--- src/rtl/rpn_stack_ctrl.sv ---
// RPN token controller driving an external LIFO stack: numbers are pushed, operators pop two
// operands and push the result. Optional multiply opcode enabled by defining RPN_MUL_EN.
module rpn_stack_ctrl #(
    parameter int unsigned WIDTH = 8,
    parameter int unsigned DEPTH = 8
) (
    input  logic                       clk,
    input  logic                       reset,
    input  logic                       tok_valid,
    input  logic                       tok_is_op,
    input  logic [WIDTH-1:0]           tok_data,
    output logic                       tok_ready,
    output logic                       stk_enable,
    output logic                       stk_push_pop,
    output logic [WIDTH-1:0]           stk_data_in,
    input  logic [WIDTH-1:0]           stk_data_out,
    input  logic                       stk_empty,
    input  logic                       stk_full,
    output logic                       res_valid,
    output logic [WIDTH-1:0]           res_data,
    output logic [$clog2(DEPTH+1)-1:0] depth,
    output logic                       err,
    output logic [1:0]                 err_code,
    input  logic                       err_clr
);

    localparam int unsigned DW = $clog2(DEPTH + 1);
    localparam logic [DW-1:0] DepthMax = DW'(DEPTH);
    localparam logic [DW-1:0] DepthTwo = DW'(2);
    localparam logic [DW-1:0] DepthOne = DW'(1);

    localparam logic [2:0] StIdle  = 3'd0;
    localparam logic [2:0] StPushN = 3'd1;
    localparam logic [2:0] StPopB  = 3'd2;
    localparam logic [2:0] StPopA  = 3'd3;
    localparam logic [2:0] StCapA  = 3'd4;
    localparam logic [2:0] StPushR = 3'd5;
    localparam logic [2:0] StErr   = 3'd6;

    logic [2:0]       state_q, state_d;
    logic [WIDTH-1:0] num_q, num_d;
    logic [1:0]       op_q, op_d;
    logic [WIDTH-1:0] b_q, b_d;
    logic [WIDTH-1:0] r_q, r_d;
    logic [DW-1:0]    depth_q, depth_d;
    logic             err_q, err_d;
    logic [1:0]       code_q, code_d;

    logic             accept;
    logic             new_err;
    logic [1:0]       new_code;
    logic [WIDTH-1:0] alu;

    // A is the deeper operand, arriving on stk_data_out while in CAP_A; B was captured earlier.
    always_comb begin
        case (op_q)
            2'd0:    alu = stk_data_out + b_q;
            2'd1:    alu = stk_data_out - b_q;
            2'd2:    alu = stk_data_out & b_q;
`ifdef RPN_MUL_EN
            default: alu = stk_data_out * b_q;
`else
            default: alu = '0;
`endif
        endcase
    end

    assign tok_ready = (state_q == StIdle) && !err_q && !reset;
    assign accept    = tok_valid && tok_ready;

    always_comb begin
        state_d  = state_q;
        num_d    = num_q;
        op_d     = op_q;
        b_d      = b_q;
        r_d      = r_q;
        depth_d  = depth_q;
        err_d    = err_q;
        code_d   = code_q;
        new_err  = 1'b0;
        new_code = 2'd0;

        case (state_q)
            StIdle: begin
                if (accept) begin
                    if (!tok_is_op) begin
                        if ((depth_q < DepthMax) && !stk_full) begin
                            num_d   = tok_data;
                            state_d = StPushN;
                        end else begin
                            new_err  = 1'b1;
                            new_code = 2'd1;
                        end
                    end else if ((depth_q < DepthTwo) || stk_empty) begin
                        new_err  = 1'b1;
                        new_code = 2'd2;
`ifndef RPN_MUL_EN
                    end else if (tok_data[1:0] == 2'd3) begin
                        new_err  = 1'b1;
                        new_code = 2'd3;
`endif
                    end else begin
                        op_d    = tok_data[1:0];
                        state_d = StPopB;
                    end
                end
            end
            StPushN: begin
                depth_d = depth_q + DepthOne;
                state_d = StIdle;
            end
            StPopB: begin
                depth_d = depth_q - DepthOne;
                state_d = StPopA;
            end
            StPopA: begin
                b_d     = stk_data_out;
                depth_d = depth_q - DepthOne;
                state_d = StCapA;
            end
            StCapA: begin
                r_d     = alu;
                state_d = StPushR;
            end
            StPushR: begin
                depth_d = depth_q + DepthOne;
                state_d = StIdle;
            end
            StErr: begin
                if (err_clr) begin
                    state_d = StIdle;
                end
            end
            default: state_d = StIdle;
        endcase

        // A freshly detected error takes priority over a simultaneous clear.
        if (new_err) begin
            state_d = StErr;
            err_d   = 1'b1;
            code_d  = new_code;
        end else if (err_clr) begin
            err_d  = 1'b0;
            code_d = 2'd0;
        end
    end

    always_ff @(posedge clk) begin
        if (reset) begin
            state_q <= StIdle;
            num_q   <= '0;
            op_q    <= 2'd0;
            b_q     <= '0;
            r_q     <= '0;
            depth_q <= '0;
            err_q   <= 1'b0;
            code_q  <= 2'd0;
        end else begin
            state_q <= state_d;
            num_q   <= num_d;
            op_q    <= op_d;
            b_q     <= b_d;
            r_q     <= r_d;
            depth_q <= depth_d;
            err_q   <= err_d;
            code_q  <= code_d;
        end
    end

    // Stack commands depend only on state and holding registers; gated so reset never pushes.
    always_comb begin
        stk_enable   = 1'b0;
        stk_push_pop = 1'b0;
        stk_data_in  = '0;
        if (!reset) begin
            case (state_q)
                StPushN: begin
                    stk_enable   = 1'b1;
                    stk_push_pop = 1'b1;
                    stk_data_in  = num_q;
                end
                StPopB, StPopA: begin
                    stk_enable = 1'b1;
                end
                StPushR: begin
                    stk_enable   = 1'b1;
                    stk_push_pop = 1'b1;
                    stk_data_in  = r_q;
                end
                default: ;
            endcase
        end
    end

    assign res_valid = (state_q == StPushR);
    assign res_data  = r_q;
    assign depth     = depth_q;
    assign err       = err_q;
    assign err_code  = code_q;

endmodule

--- config.mk ---
export PLATFORM = ihp-sg13g2
export DESIGN_NAME = rpn_stack_ctrl
export DESIGN_NICKNAME = d
export VERILOG_FILES = /design/src/rtl/rpn_stack_ctrl.sv
export SDC_FILE = /design/constraint.sdc
export NUM_CORES = 1
export LEC_CHECK = 0
export BUFFER_PORTS_ARGS = -buffer_cell sg13g2_buf_2
export CORE_MARGIN = 20
export CORE_UTILIZATION = 52
export CTS_CLUSTER_DIAMETER = 40
export CTS_CLUSTER_SIZE = 6
export DETAILED_ROUTE_END_ITERATION = 8
export PLACE_DENSITY = 0.76
export SLEW_MARGIN = 5
export SYNTH_ARGS = -nofsm -noshare
export SYNTH_HDL_FRONTEND = slang
export SYNTH_SLANG_ARGS = --single-unit
--- constraint.sdc ---
create_clock -name clk -period 1.59 [get_ports clk]
set_clock_uncertainty 0.15 [all_clocks]
set_input_delay 0.318 -clock clk [delete_from_list [all_inputs] [get_ports clk]]
set_output_delay 0.318 -clock clk [all_outputs]
set_load 0.02 [all_outputs]
==> flow_summary.json, run 1 <==
{
  "outcome": "complete, but fails checks",
  "violations": "setup timing",
  "rsz0062_at_grt": "true",
  "ys_types": 33,
  "ff_latch_area_um2": 1770,
  "htreeDepth": 3,
  "stdcell_count": 507,
  "core.rowCount": 24,
  "reg2reg_depth": 10,
  "hp-class": "primary input to register",
  "cp.depth": 10,
  "core_area_um2": 8620,
  "synth.avg_cell_area_um2": 13.4,
  "die_area_um2": 18400,
  "clock-sinks": 36,
  "post_drt_wl_per_cell_um": 21.1,
  "drive_gt1_frac": 0.189,
  "critPathLaunch": "b_q[0]",
  "grt.overflow.total": 0,
  "worst_setup_path_end_kind": "register",
  "dr_wl_metal3_mm": 4.42,
  "finalCritPeriodShare": 1.01,
  "rrSetupSlack_ns": -0.01,
  "grtUsageTotal": 0.0821,
  "finalHoldViolCount": 0,
  "setup_slack_ns": -0.0142,
  "worstPathMaxFanout": 7,
  "multi_input_area_um2": 2760,
  "drt_first_pass_iters": 4,
  "initial_core_util": 0.552,
  "globalplace.congestion": 0.497,
  "diodes": 0,
  "grt_max_degree": 9,
  "timing.rr.end": "res_data[5]",
  "cts.reportedPaths.clkPinSlew_ns": 0.04,
  "netlist_area_um2": 4760,
  "cp_top_family": "simple AND/OR/NAND/NOR gates",
  "yosysSeqAreaShare": 0.371,
  "nets": 528,
  "crit_required_ns": 1.53,
  "max_stage_delay_ns": 0.23,
  "via_count": 2874,
  "tns_ns": -0.0214,
  "drc": 0,
  "total_leakage_power_nw": 186,
  "p_per_area_nw_per_um2": 382,
  "place_area_um2": 5710,
  "fmax_mhz": 623,
  "route.layer.metal2.wl_mm": 5.79,
  "tightest_slew_ns": 0.305,
  "reg2reg_from": "b_q[0]",
  "endpoint": "res_data[5]",
  "dp_cells": 478,
  "final_common_cell": "buf_1",
  "dp_hpwl_mm": 8.41,
  "boundaryPins": 50,
  "drv_fanout": 0,
  "wirelength_mm": 10.7,
  "metal4RoutedLength_um": 510,
  "clock_path_buffers": 2,
  "clkLatencyLatePin_ns": 0.23,
  "grt_pass1_vias": 2780,
  "crit_slowest_cell": "dfrbpq_2",
  "path_class": "register to register",
  "setup-violations-final": 2,
  "ir_drop_mv": 7.99,
  "max_slew_margin": 0.878,
  "synth_cells": 354,
  "cts_tree": "done",
  "die_y_um": 136,
  "cts-root-buf": "buf_4",
  "ant_nets": 0,
  "grt_pass1_wl_mm": 16.8,
  "antenna_found_initial": 0,
  "critPathBufInv": 2,
  "layout_common_cells": "64 x buf_1, 53 x buf_2, 49 x nor2_1",
  "slew_viol_final": 0,
  "post-place-ws_ns": -0.146,
  "yosys_warnings": 1,
  "ys_ff_latch": 36,
  "finalPower_mw": 2.32,
  "die_w_um": 136,
  "fillers": 452,
  "nWellTaps": 0,
  "post-route-min-period_ns": 1.60,
  "cts_buffers": 9,
  "drtIter0Drc": 208,
  "final_cell_area_um2": 6070,
  "io_buffer_count": 49,
  "startpoint_type": "register",
  "maxCapViolations": 0,
  "vias_per_cell": 5.67,
  "arrival_ns": 1.54,
  "synthToLayoutAreaGrowth_pct": 27.6,
  "worstPathCellList": "inv_1 -> nor4_1 -> nor3_2 -> nor2_1 -> o21ai_1 -> nand4_1 -> buf_4 -> xnor2_1 -> nand2_1 -> a221oi_1"
}
worst min-delay path by stage:
stage                          end   startpoint  cells after the start  slack (ns)
after floorplan           num_q[2]     num_q[2]                      2        0.13
after global placement    num_q[7]     num_q[7]                      2        0.14
after detailed placement  num_q[5]     num_q[5]                      2        0.15
after CTS                 num_q[4]  tok_data[4]                      3         0.1
after global routing      num_q[5]  tok_data[5]                      3        0.08
final                     num_q[4]  tok_data[4]                      3        0.11
report_power, final:
part           internal, mW  switching, mW
registers              1.33         0.0437
logic                 0.216          0.293
clock network         0.215          0.223
synthesized netlist by cell type:
cell / count / area, um^2
and2_1: 17 / 154
nor2b_2: 1 / 12.7
nor4_1: 2 / 21.8
buf_1: 11 / 79.8
nor4_2: 1 / 21.8
or2_1: 2 / 18.1
buf_8: 3 / 70.8
o21ai_1: 19 / 172
a21o_1: 2 / 25.4
or3_2: 1 / 14.5
and4_1: 1 / 14.5
tiehi: 1 / 7.26
nor2b_1: 4 / 36.3
a21oi_1: 49 / 445
xor2_1: 6 / 87.1
nand2b_2: 2 / 29.0
nor2_1: 51 / 370
dfrbpq_1: 36 / 1760
nand3_1: 1 / 9.07
a22oi_1: 8 / 86.8
xnor2_1: 16 / 232
mux2_1: 4 / 72.6
inv_1: 15 / 81.6
nand4_1: 4 / 43.5
nand2_1: 46 / 334
buf_2: 1 / 9.07
nand2b_1: 16 / 145
nor3_1: 18 / 163
a21oi_2: 2 / 29.0
nor3_2: 3 / 49.0
nor2_2: 1 / 10.9
a221oi_1: 8 / 116
buf_4: 2 / 29.0
layer usage:
| metal | GRT usage | vias up | part of all wire |
|---|---|---|---|
| Metal3 | 0.125 | 105 | 0.41 |
| Metal4 | 0 | 2 | 0.048 |
| Metal5 | 0 | - | 0.00056 |
| Metal2 | 0.214 | 1265 | 0.54 |
| Metal1 | - | 1502 | - |
metrics by stage:
step | util | hold slack (ns)
3_5_place_dp | 0.662 | 0.146
5_1_grt | 0.704 | 0.0830
4_1_cts | 0.688 | 0.0963
3_3_place_gp | 0.662 | 0.144
6_report | 0.704 | 0.109
2_1_floorplan | - | 0.134
what timing repair did:
| item | CTS | global route |
|---|---|---|
| setup buffers | 7 | 11 |
| pin swaps | 9 | 15 |
| endpoints found under the setup margin | 13 | 22 |
| resized for setup | 8 | 17 |
| hold endpoints to repair | 0 | 0 |
| hold buffers | 0 | 0 |
cell type report:
| class | count | share of cell area |
|---|---|---|
| clock buffer | 9 | 0.0215 |
| clock inverter | 4 | 0.00359 |
| inverter | 15 | 0.0138 |
| multi-input combinational | 285 | 0.455 |
| sequential | 36 | 0.292 |
| tie | 36 | 0.0430 |
| timing repair buffer | 122 | 0.171 |
kinds of logic after synthesis:
logic type	count (synthesis)	synth area share
compound gates	88	0.184
simple gates	171	0.304
mux	4	0.0153
flops	36	0.371
buf+inv	32	0.0569
other cells	1	0.00153
xor+xnor	22	0.0672
state kept, by name (all words and copies together), names as in the netlist:
signal	cells
b_q	8
num_q	8
res_data	8
depth	4
state_q	3
err_code	2
op_q	2
err	1
worst reg2reg max path, stage delays in order, from the launching register on:
cell	delay, ns
dfrbpq_2	0.23
inv_1	0.07
nor4_1	0.23
nor3_2	0.11
nor2_1	0.13
o21ai_1	0.09
nand4_1	0.07
buf_4	0.10
xnor2_1	0.09
nand2_1	0.07
a221oi_1	0.12
No activity file was read; power rests on OpenSTA's default activity.
==> inputs of run 2 (changes only) <==
Settings changed: RECOVER_POWER set to 25.
==> run 2 against run 1 <==
The flow still finishes with violations (setup timing). Register-to-register slack barely moved. Sequential power about the same. First-iteration DRC count rose by 0.48%. Critical path type unchanged. Largest cell class unchanged. Highest routed layer is now Metal4.
==> flow_summary.json, run 2 (same netlist as run 1, synthesis figures left out) <==
{
  "grt_max_degree": 9,
  "nets": 528,
  "die_y_um": 136,
  "synthToLayoutAreaGrowth_pct": 27.2,
  "place_area_um2": 5710,
  "post_drt_wl_per_cell_um": 21.1,
  "clock-sinks": 36,
  "htreeDepth": 3,
  "boundaryPins": 50,
  "arrival_ns": 1.54,
  "nWellTaps": 0,
  "timing.rr.end": "res_data[5]",
  "core.rowCount": 24,
  "clkLatencyLatePin_ns": 0.23,
  "layout_common_cells": "76 x buf_1, 49 x nor2_1, 46 x a21oi_1",
  "ff_latch_area_um2": 1770,
  "worstPathMaxFanout": 7,
  "finalCritPeriodShare": 1.01,
  "reg2reg_from": "b_q[0]",
  "ir_drop_mv": 7.99,
  "min_from": "tok_data[4]",
  "hp-class": "primary input to register",
  "fillers": 458,
  "worst_setup_path_end_kind": "register",
  "rsz0062_at_grt": "true",
  "reg2reg_depth": 10,
  "post-route-min-period_ns": 1.61,
  "postCtsHoldBufs": 0,
  "die_w_um": 136,
  "setup-violations-final": 2,
  "setup_slack_ns": -0.0165,
  "grt_pass1_vias": 2780,
  "dp_hpwl_mm": 8.41,
  "rrSetupSlack_ns": -0.02,
  "cts_tree": "done",
  "vias_per_cell": 5.61,
  "die_area_um2": 18400,
  "outcome": "complete, but fails checks",
  "io_buffer_count": 49,
  "finalHoldViolCount": 0,
  "fmax_mhz": 622,
  "startpoint_type": "register",
  "cts_buffers": 9,
  "timing.hold.ws_ns": 0.108,
  "final_common_cell": "buf_1",
  "violations": "setup timing",
  "wirelength_mm": 10.7,
  "grt.overflow.total": 0,
  "cts.reportedPaths.clkPinSlew_ns": 0.04,
  "max_slew_margin": 0.879,
  "path_class": "register to register",
  "drc": 0,
  "ant_nets": 0,
  "post-place-ws_ns": -0.146,
  "drv_fanout": 0,
  "initial_core_util": 0.552,
  "tightest_slew_ns": 0.303,
  "crit_required_ns": 1.53,
  "clock_path_buffers": 2,
  "diodes": 0,
  "grt_pass1_wl_mm": 16.8,
  "worstHoldEndpoint": "num_q[4]",
  "maxCapViolations": 0,
  "antenna_found_initial": 0,
  "min_path_cells": 3,
  "drt_first_pass_iters": 4,
  "drtIter0Drc": 209,
  "multi_input_area_um2": 2760,
  "via_count": 2845,
  "cts-root-buf": "buf_4",
  "total_leakage_power_nw": 185,
  "drive_gt1_frac": 0.166,
  "p_per_area_nw_per_um2": 382,
  "globalplace.congestion": 0.497,
  "slew_viol_final": 0,
  "core_area_um2": 8620,
  "tns_ns": -0.0231,
  "grtUsageTotal": 0.0821,
  "critPathLaunch": "b_q[0]",
  "final_cell_area_um2": 6050
}
==> run 2: changes by cell type in the layout (fill, tap and decap cells not counted) <==
cell / delta
buf_2: -12
buf_1: +12
==> run 2: metal layers <==
layer,wire (um),up-vias,share of wire,GRT usage
Metal3,4440,85,0.41,0.125
Metal2,5810,1260,0.54,0.214
Metal1,-,1500,-,-
Metal5,0,-,0,0
Metal4,463,0,0.043,0
==> run 2: worst max-delay path, cell delays in order (launching register included) <==
cell,delay [ns]
dfrbpq_2,0.23
inv_1,0.07
nor4_1,0.23
nor3_2,0.11
nor2_1,0.13
o21ai_1,0.09
nand4_1,0.07
buf_4,0.10
xnor2_1,0.09
nand2_1,0.07
a221oi_1,0.12
==> run 2: through the flow <==
stage | util | power [mW] | cells
5_1_grt | 0.701 | 2.42 | 507
3_3_place_gp | 0.662 | 1.85 | 478
6_report | 0.701 | 2.31 | 507
2_1_floorplan | - | 1.68 | 389
4_1_cts | 0.688 | 2.31 | 498
3_5_place_dp | 0.662 | 1.86 | 478
==> run 2: cell type report <==
type / count / area share
clock buffers: 9 / 0.0216
clock inverters: 4 / 0.00360
inverters: 15 / 0.0138
multi-input cells: 285 / 0.457
flip-flops and latches: 36 / 0.293
tie cells: 36 / 0.0432
repair buffers: 122 / 0.168
==> run 2: worst max path at each step <==
stage	end	slack (ns)	cells past startpoint
floorplan	num_q[7]	0.01	10
global placement	res_data[5]	-0.11	11
detailed placement	res_data[5]	-0.15	11
CTS	res_data[5]	-0.02	10
global route	res_data[7]	-0.13	11
finish	res_data[5]	-0.02	10
==> run 2: power breakdown <==
group          switching (mW)  internal (mW)
clock                   0.224          0.215
combinational           0.292          0.208
sequential             0.0430           1.33
==> run 2: what timing repair did <==
action,in CTS,in global routing
gates resized for setup,8,17
setup endpoints to repair,13,22
pin swaps,9,15
hold endpoints to repair,0,0
setup buffers,7,11
==> inputs of run 3 (changes only) <==
Settings changed: HOLD_SLACK_MARGIN set to 0.12.
==> run 3 against run 2 <==
The flow still finishes with violations (setup timing). Cell count is 1.2% higher. Non-clock buffer count is 6 higher. Sequential share of layout area shrank 0.52 points. Global-route usage rose by 0.17 points. Power is 0.37% higher. Setup slack improved by 0.0035 ns. Largest power group unchanged. Design area is 1.8% higher. Via count is 0.77% higher. First-iteration DRC count up 5.7%.
==> flow_summary.json, run 3 (same netlist as run 1, synthesis figures left out) <==
{
  "outcome": "complete, but fails checks",
  "violations": "setup timing",
  "crit_slowest_cell": "dfrbpq_2",
  "grt_pass1_vias": 2816,
  "timing.hold.ws_ns": 0.148,
  "drt_first_pass_iters": 4,
  "nWellTaps": 0,
  "post_drt_wl_per_cell_um": 21.4,
  "grt.overflow.total": 0,
  "ant_nets": 0,
  "die_w_um": 136,
  "clock-sinks": 36,
  "boundaryPins": 50,
  "antenna_found_initial": 0,
  "startpoint_type": "register",
  "post-place-ws_ns": -0.146,
  "min_from": "tok_data[0]",
  "grt_max_degree": 9,
  "vias_per_cell": 5.59,
  "layout_common_cells": "74 x buf_1, 49 x nor2_1, 46 x a21oi_1",
  "initial_core_util": 0.552,
  "die_y_um": 136,
  "p_per_area_nw_per_um2": 377,
  "final_common_cell": "buf_1",
  "postLayoutCoreUtil": 0.714,
  "critPathLaunch": "b_q[0]",
  "drv_fanout": 0,
  "finalHoldViolCount": 0,
  "reg2reg_from": "b_q[0]",
  "clock_path_buffers": 2,
  "worst_setup_path_end_kind": "register",
  "diodes": 0,
  "cts-root-buf": "buf_4",
  "setup_slack_ns": -0.0130,
  "crit_required_ns": 1.52,
  "total_leakage_power_nw": 181,
  "post-route-min-period_ns": 1.60,
  "fmax_mhz": 624,
  "setup-violations-final": 2,
  "slew_viol_final": 0,
  "cp_top_family": "simple AND/OR/NAND/NOR gates",
  "via_count": 2867,
  "critPathBufInv": 2,
  "arrival_ns": 1.54,
  "max_stage_delay_ns": 0.22,
  "die_area_um2": 18400,
  "worstPathMaxFanout": 7,
  "io_buffer_count": 49,
  "drive_gt1_frac": 0.166,
  "worstPathCellList": "nor3_2 -> nand2b_1 -> xnor2_1 -> buf_2 -> or2_1 -> a21o_1 -> nand4_1 -> buf_4 -> xnor2_1 -> nand2_1 -> a221oi_1",
  "nets": 534,
  "place_area_um2": 5710,
  "globalplace.congestion": 0.497,
  "cts.reportedPaths.clkPinSlew_ns": 0.04,
  "hp-class": "primary input to register",
  "max_slew_margin": 0.884,
  "final_cell_area_um2": 6160,
  "maxCapViolations": 0,
  "finalCritPeriodShare": 1.01,
  "finalPower_mw": 2.32,
  "rrSetupSlack_ns": -0.01,
  "tightest_slew_ns": 0.290,
  "clkLatencyLatePin_ns": 0.22,
  "drtIter0Drc": 221,
  "cp_common_cell": "xnor2_1",
  "drc": 0,
  "wirelength_mm": 11.0,
  "core_area_um2": 8620,
  "cts_tree": "done",
  "rsz0062_at_grt": "true",
  "grt_pass1_wl_mm": 17.1,
  "dp_hpwl_mm": 8.41,
  "ir_drop_mv": 8.05,
  "synthToLayoutAreaGrowth_pct": 29.5,
  "grtUsageTotal": 0.0838,
  "core.rowCount": 24,
  "path_class": "register to register",
  "cts_buffers": 9,
  "htreeDepth": 3
}
[run 3: cell count changes in the layout (fill, tap and decap cells not counted)]
cell           change
dlygate4sd3_1      +7
buf_1              -2
buf_2              +1
[run 3: final cells by class]
cell class	count	area, um^2
fillers	449	2470
inverters	15	83.5
repair buffers	128	1120
clock buffers	9	131
clock inverters	4	21.8
tie cells	36	261
multi-input cells	285	2760
flip-flops and latches	36	1770
[run 3: final timing paths]
check	end	cells after the start
setup / recovery	res_data[5]	11
hold / removal	op_q[0]	3
hold reg to reg	num_q[5]	2
setup reg to reg	res_data[5]	11
[run 3: metal layers]
metal	GRT usage	vias up	routed length [um]
Metal5	0	-	0
Metal4	0	0	697
Metal3	0.126	107	4470
Metal2	0.221	1248	5800
Metal1	-	1512	-
[run 3: timing repair]
item | in CTS | in global routing
resized for setup | 8 | 18
endpoints found under the setup margin | 13 | 22
endpoints found under the hold margin | 6 | 1
hold buffers | 6 | 1
setup buffers | 7 | 10
pin swaps | 9 | 15
[run 3: worst reg2reg max path: cells and delay by family (launching register included)]
family / cells / stage delay [ns]
simple gates: 5 / 0.50
buf+inv: 2 / 0.23
flops: 1 / 0.22
compound gates: 2 / 0.19
xor+xnor: 2 / 0.17
[run 3: where the power goes]
group	internal, mW	switching (mW)
Clock	0.215	0.222
Combinational	0.217	0.294
Sequential	1.33	0.0432
Total	1.76	0.559
[run 3: metrics by stage]
stage | TNS (ns) | instances
6_report | -0.0161 | 513
5_1_grt | -0.516 | 513
4_1_cts | -0.0195 | 504
3_5_place_dp | -0.612 | 478
3_3_place_gp | -0.395 | 478
2_1_floorplan | 0 | 389
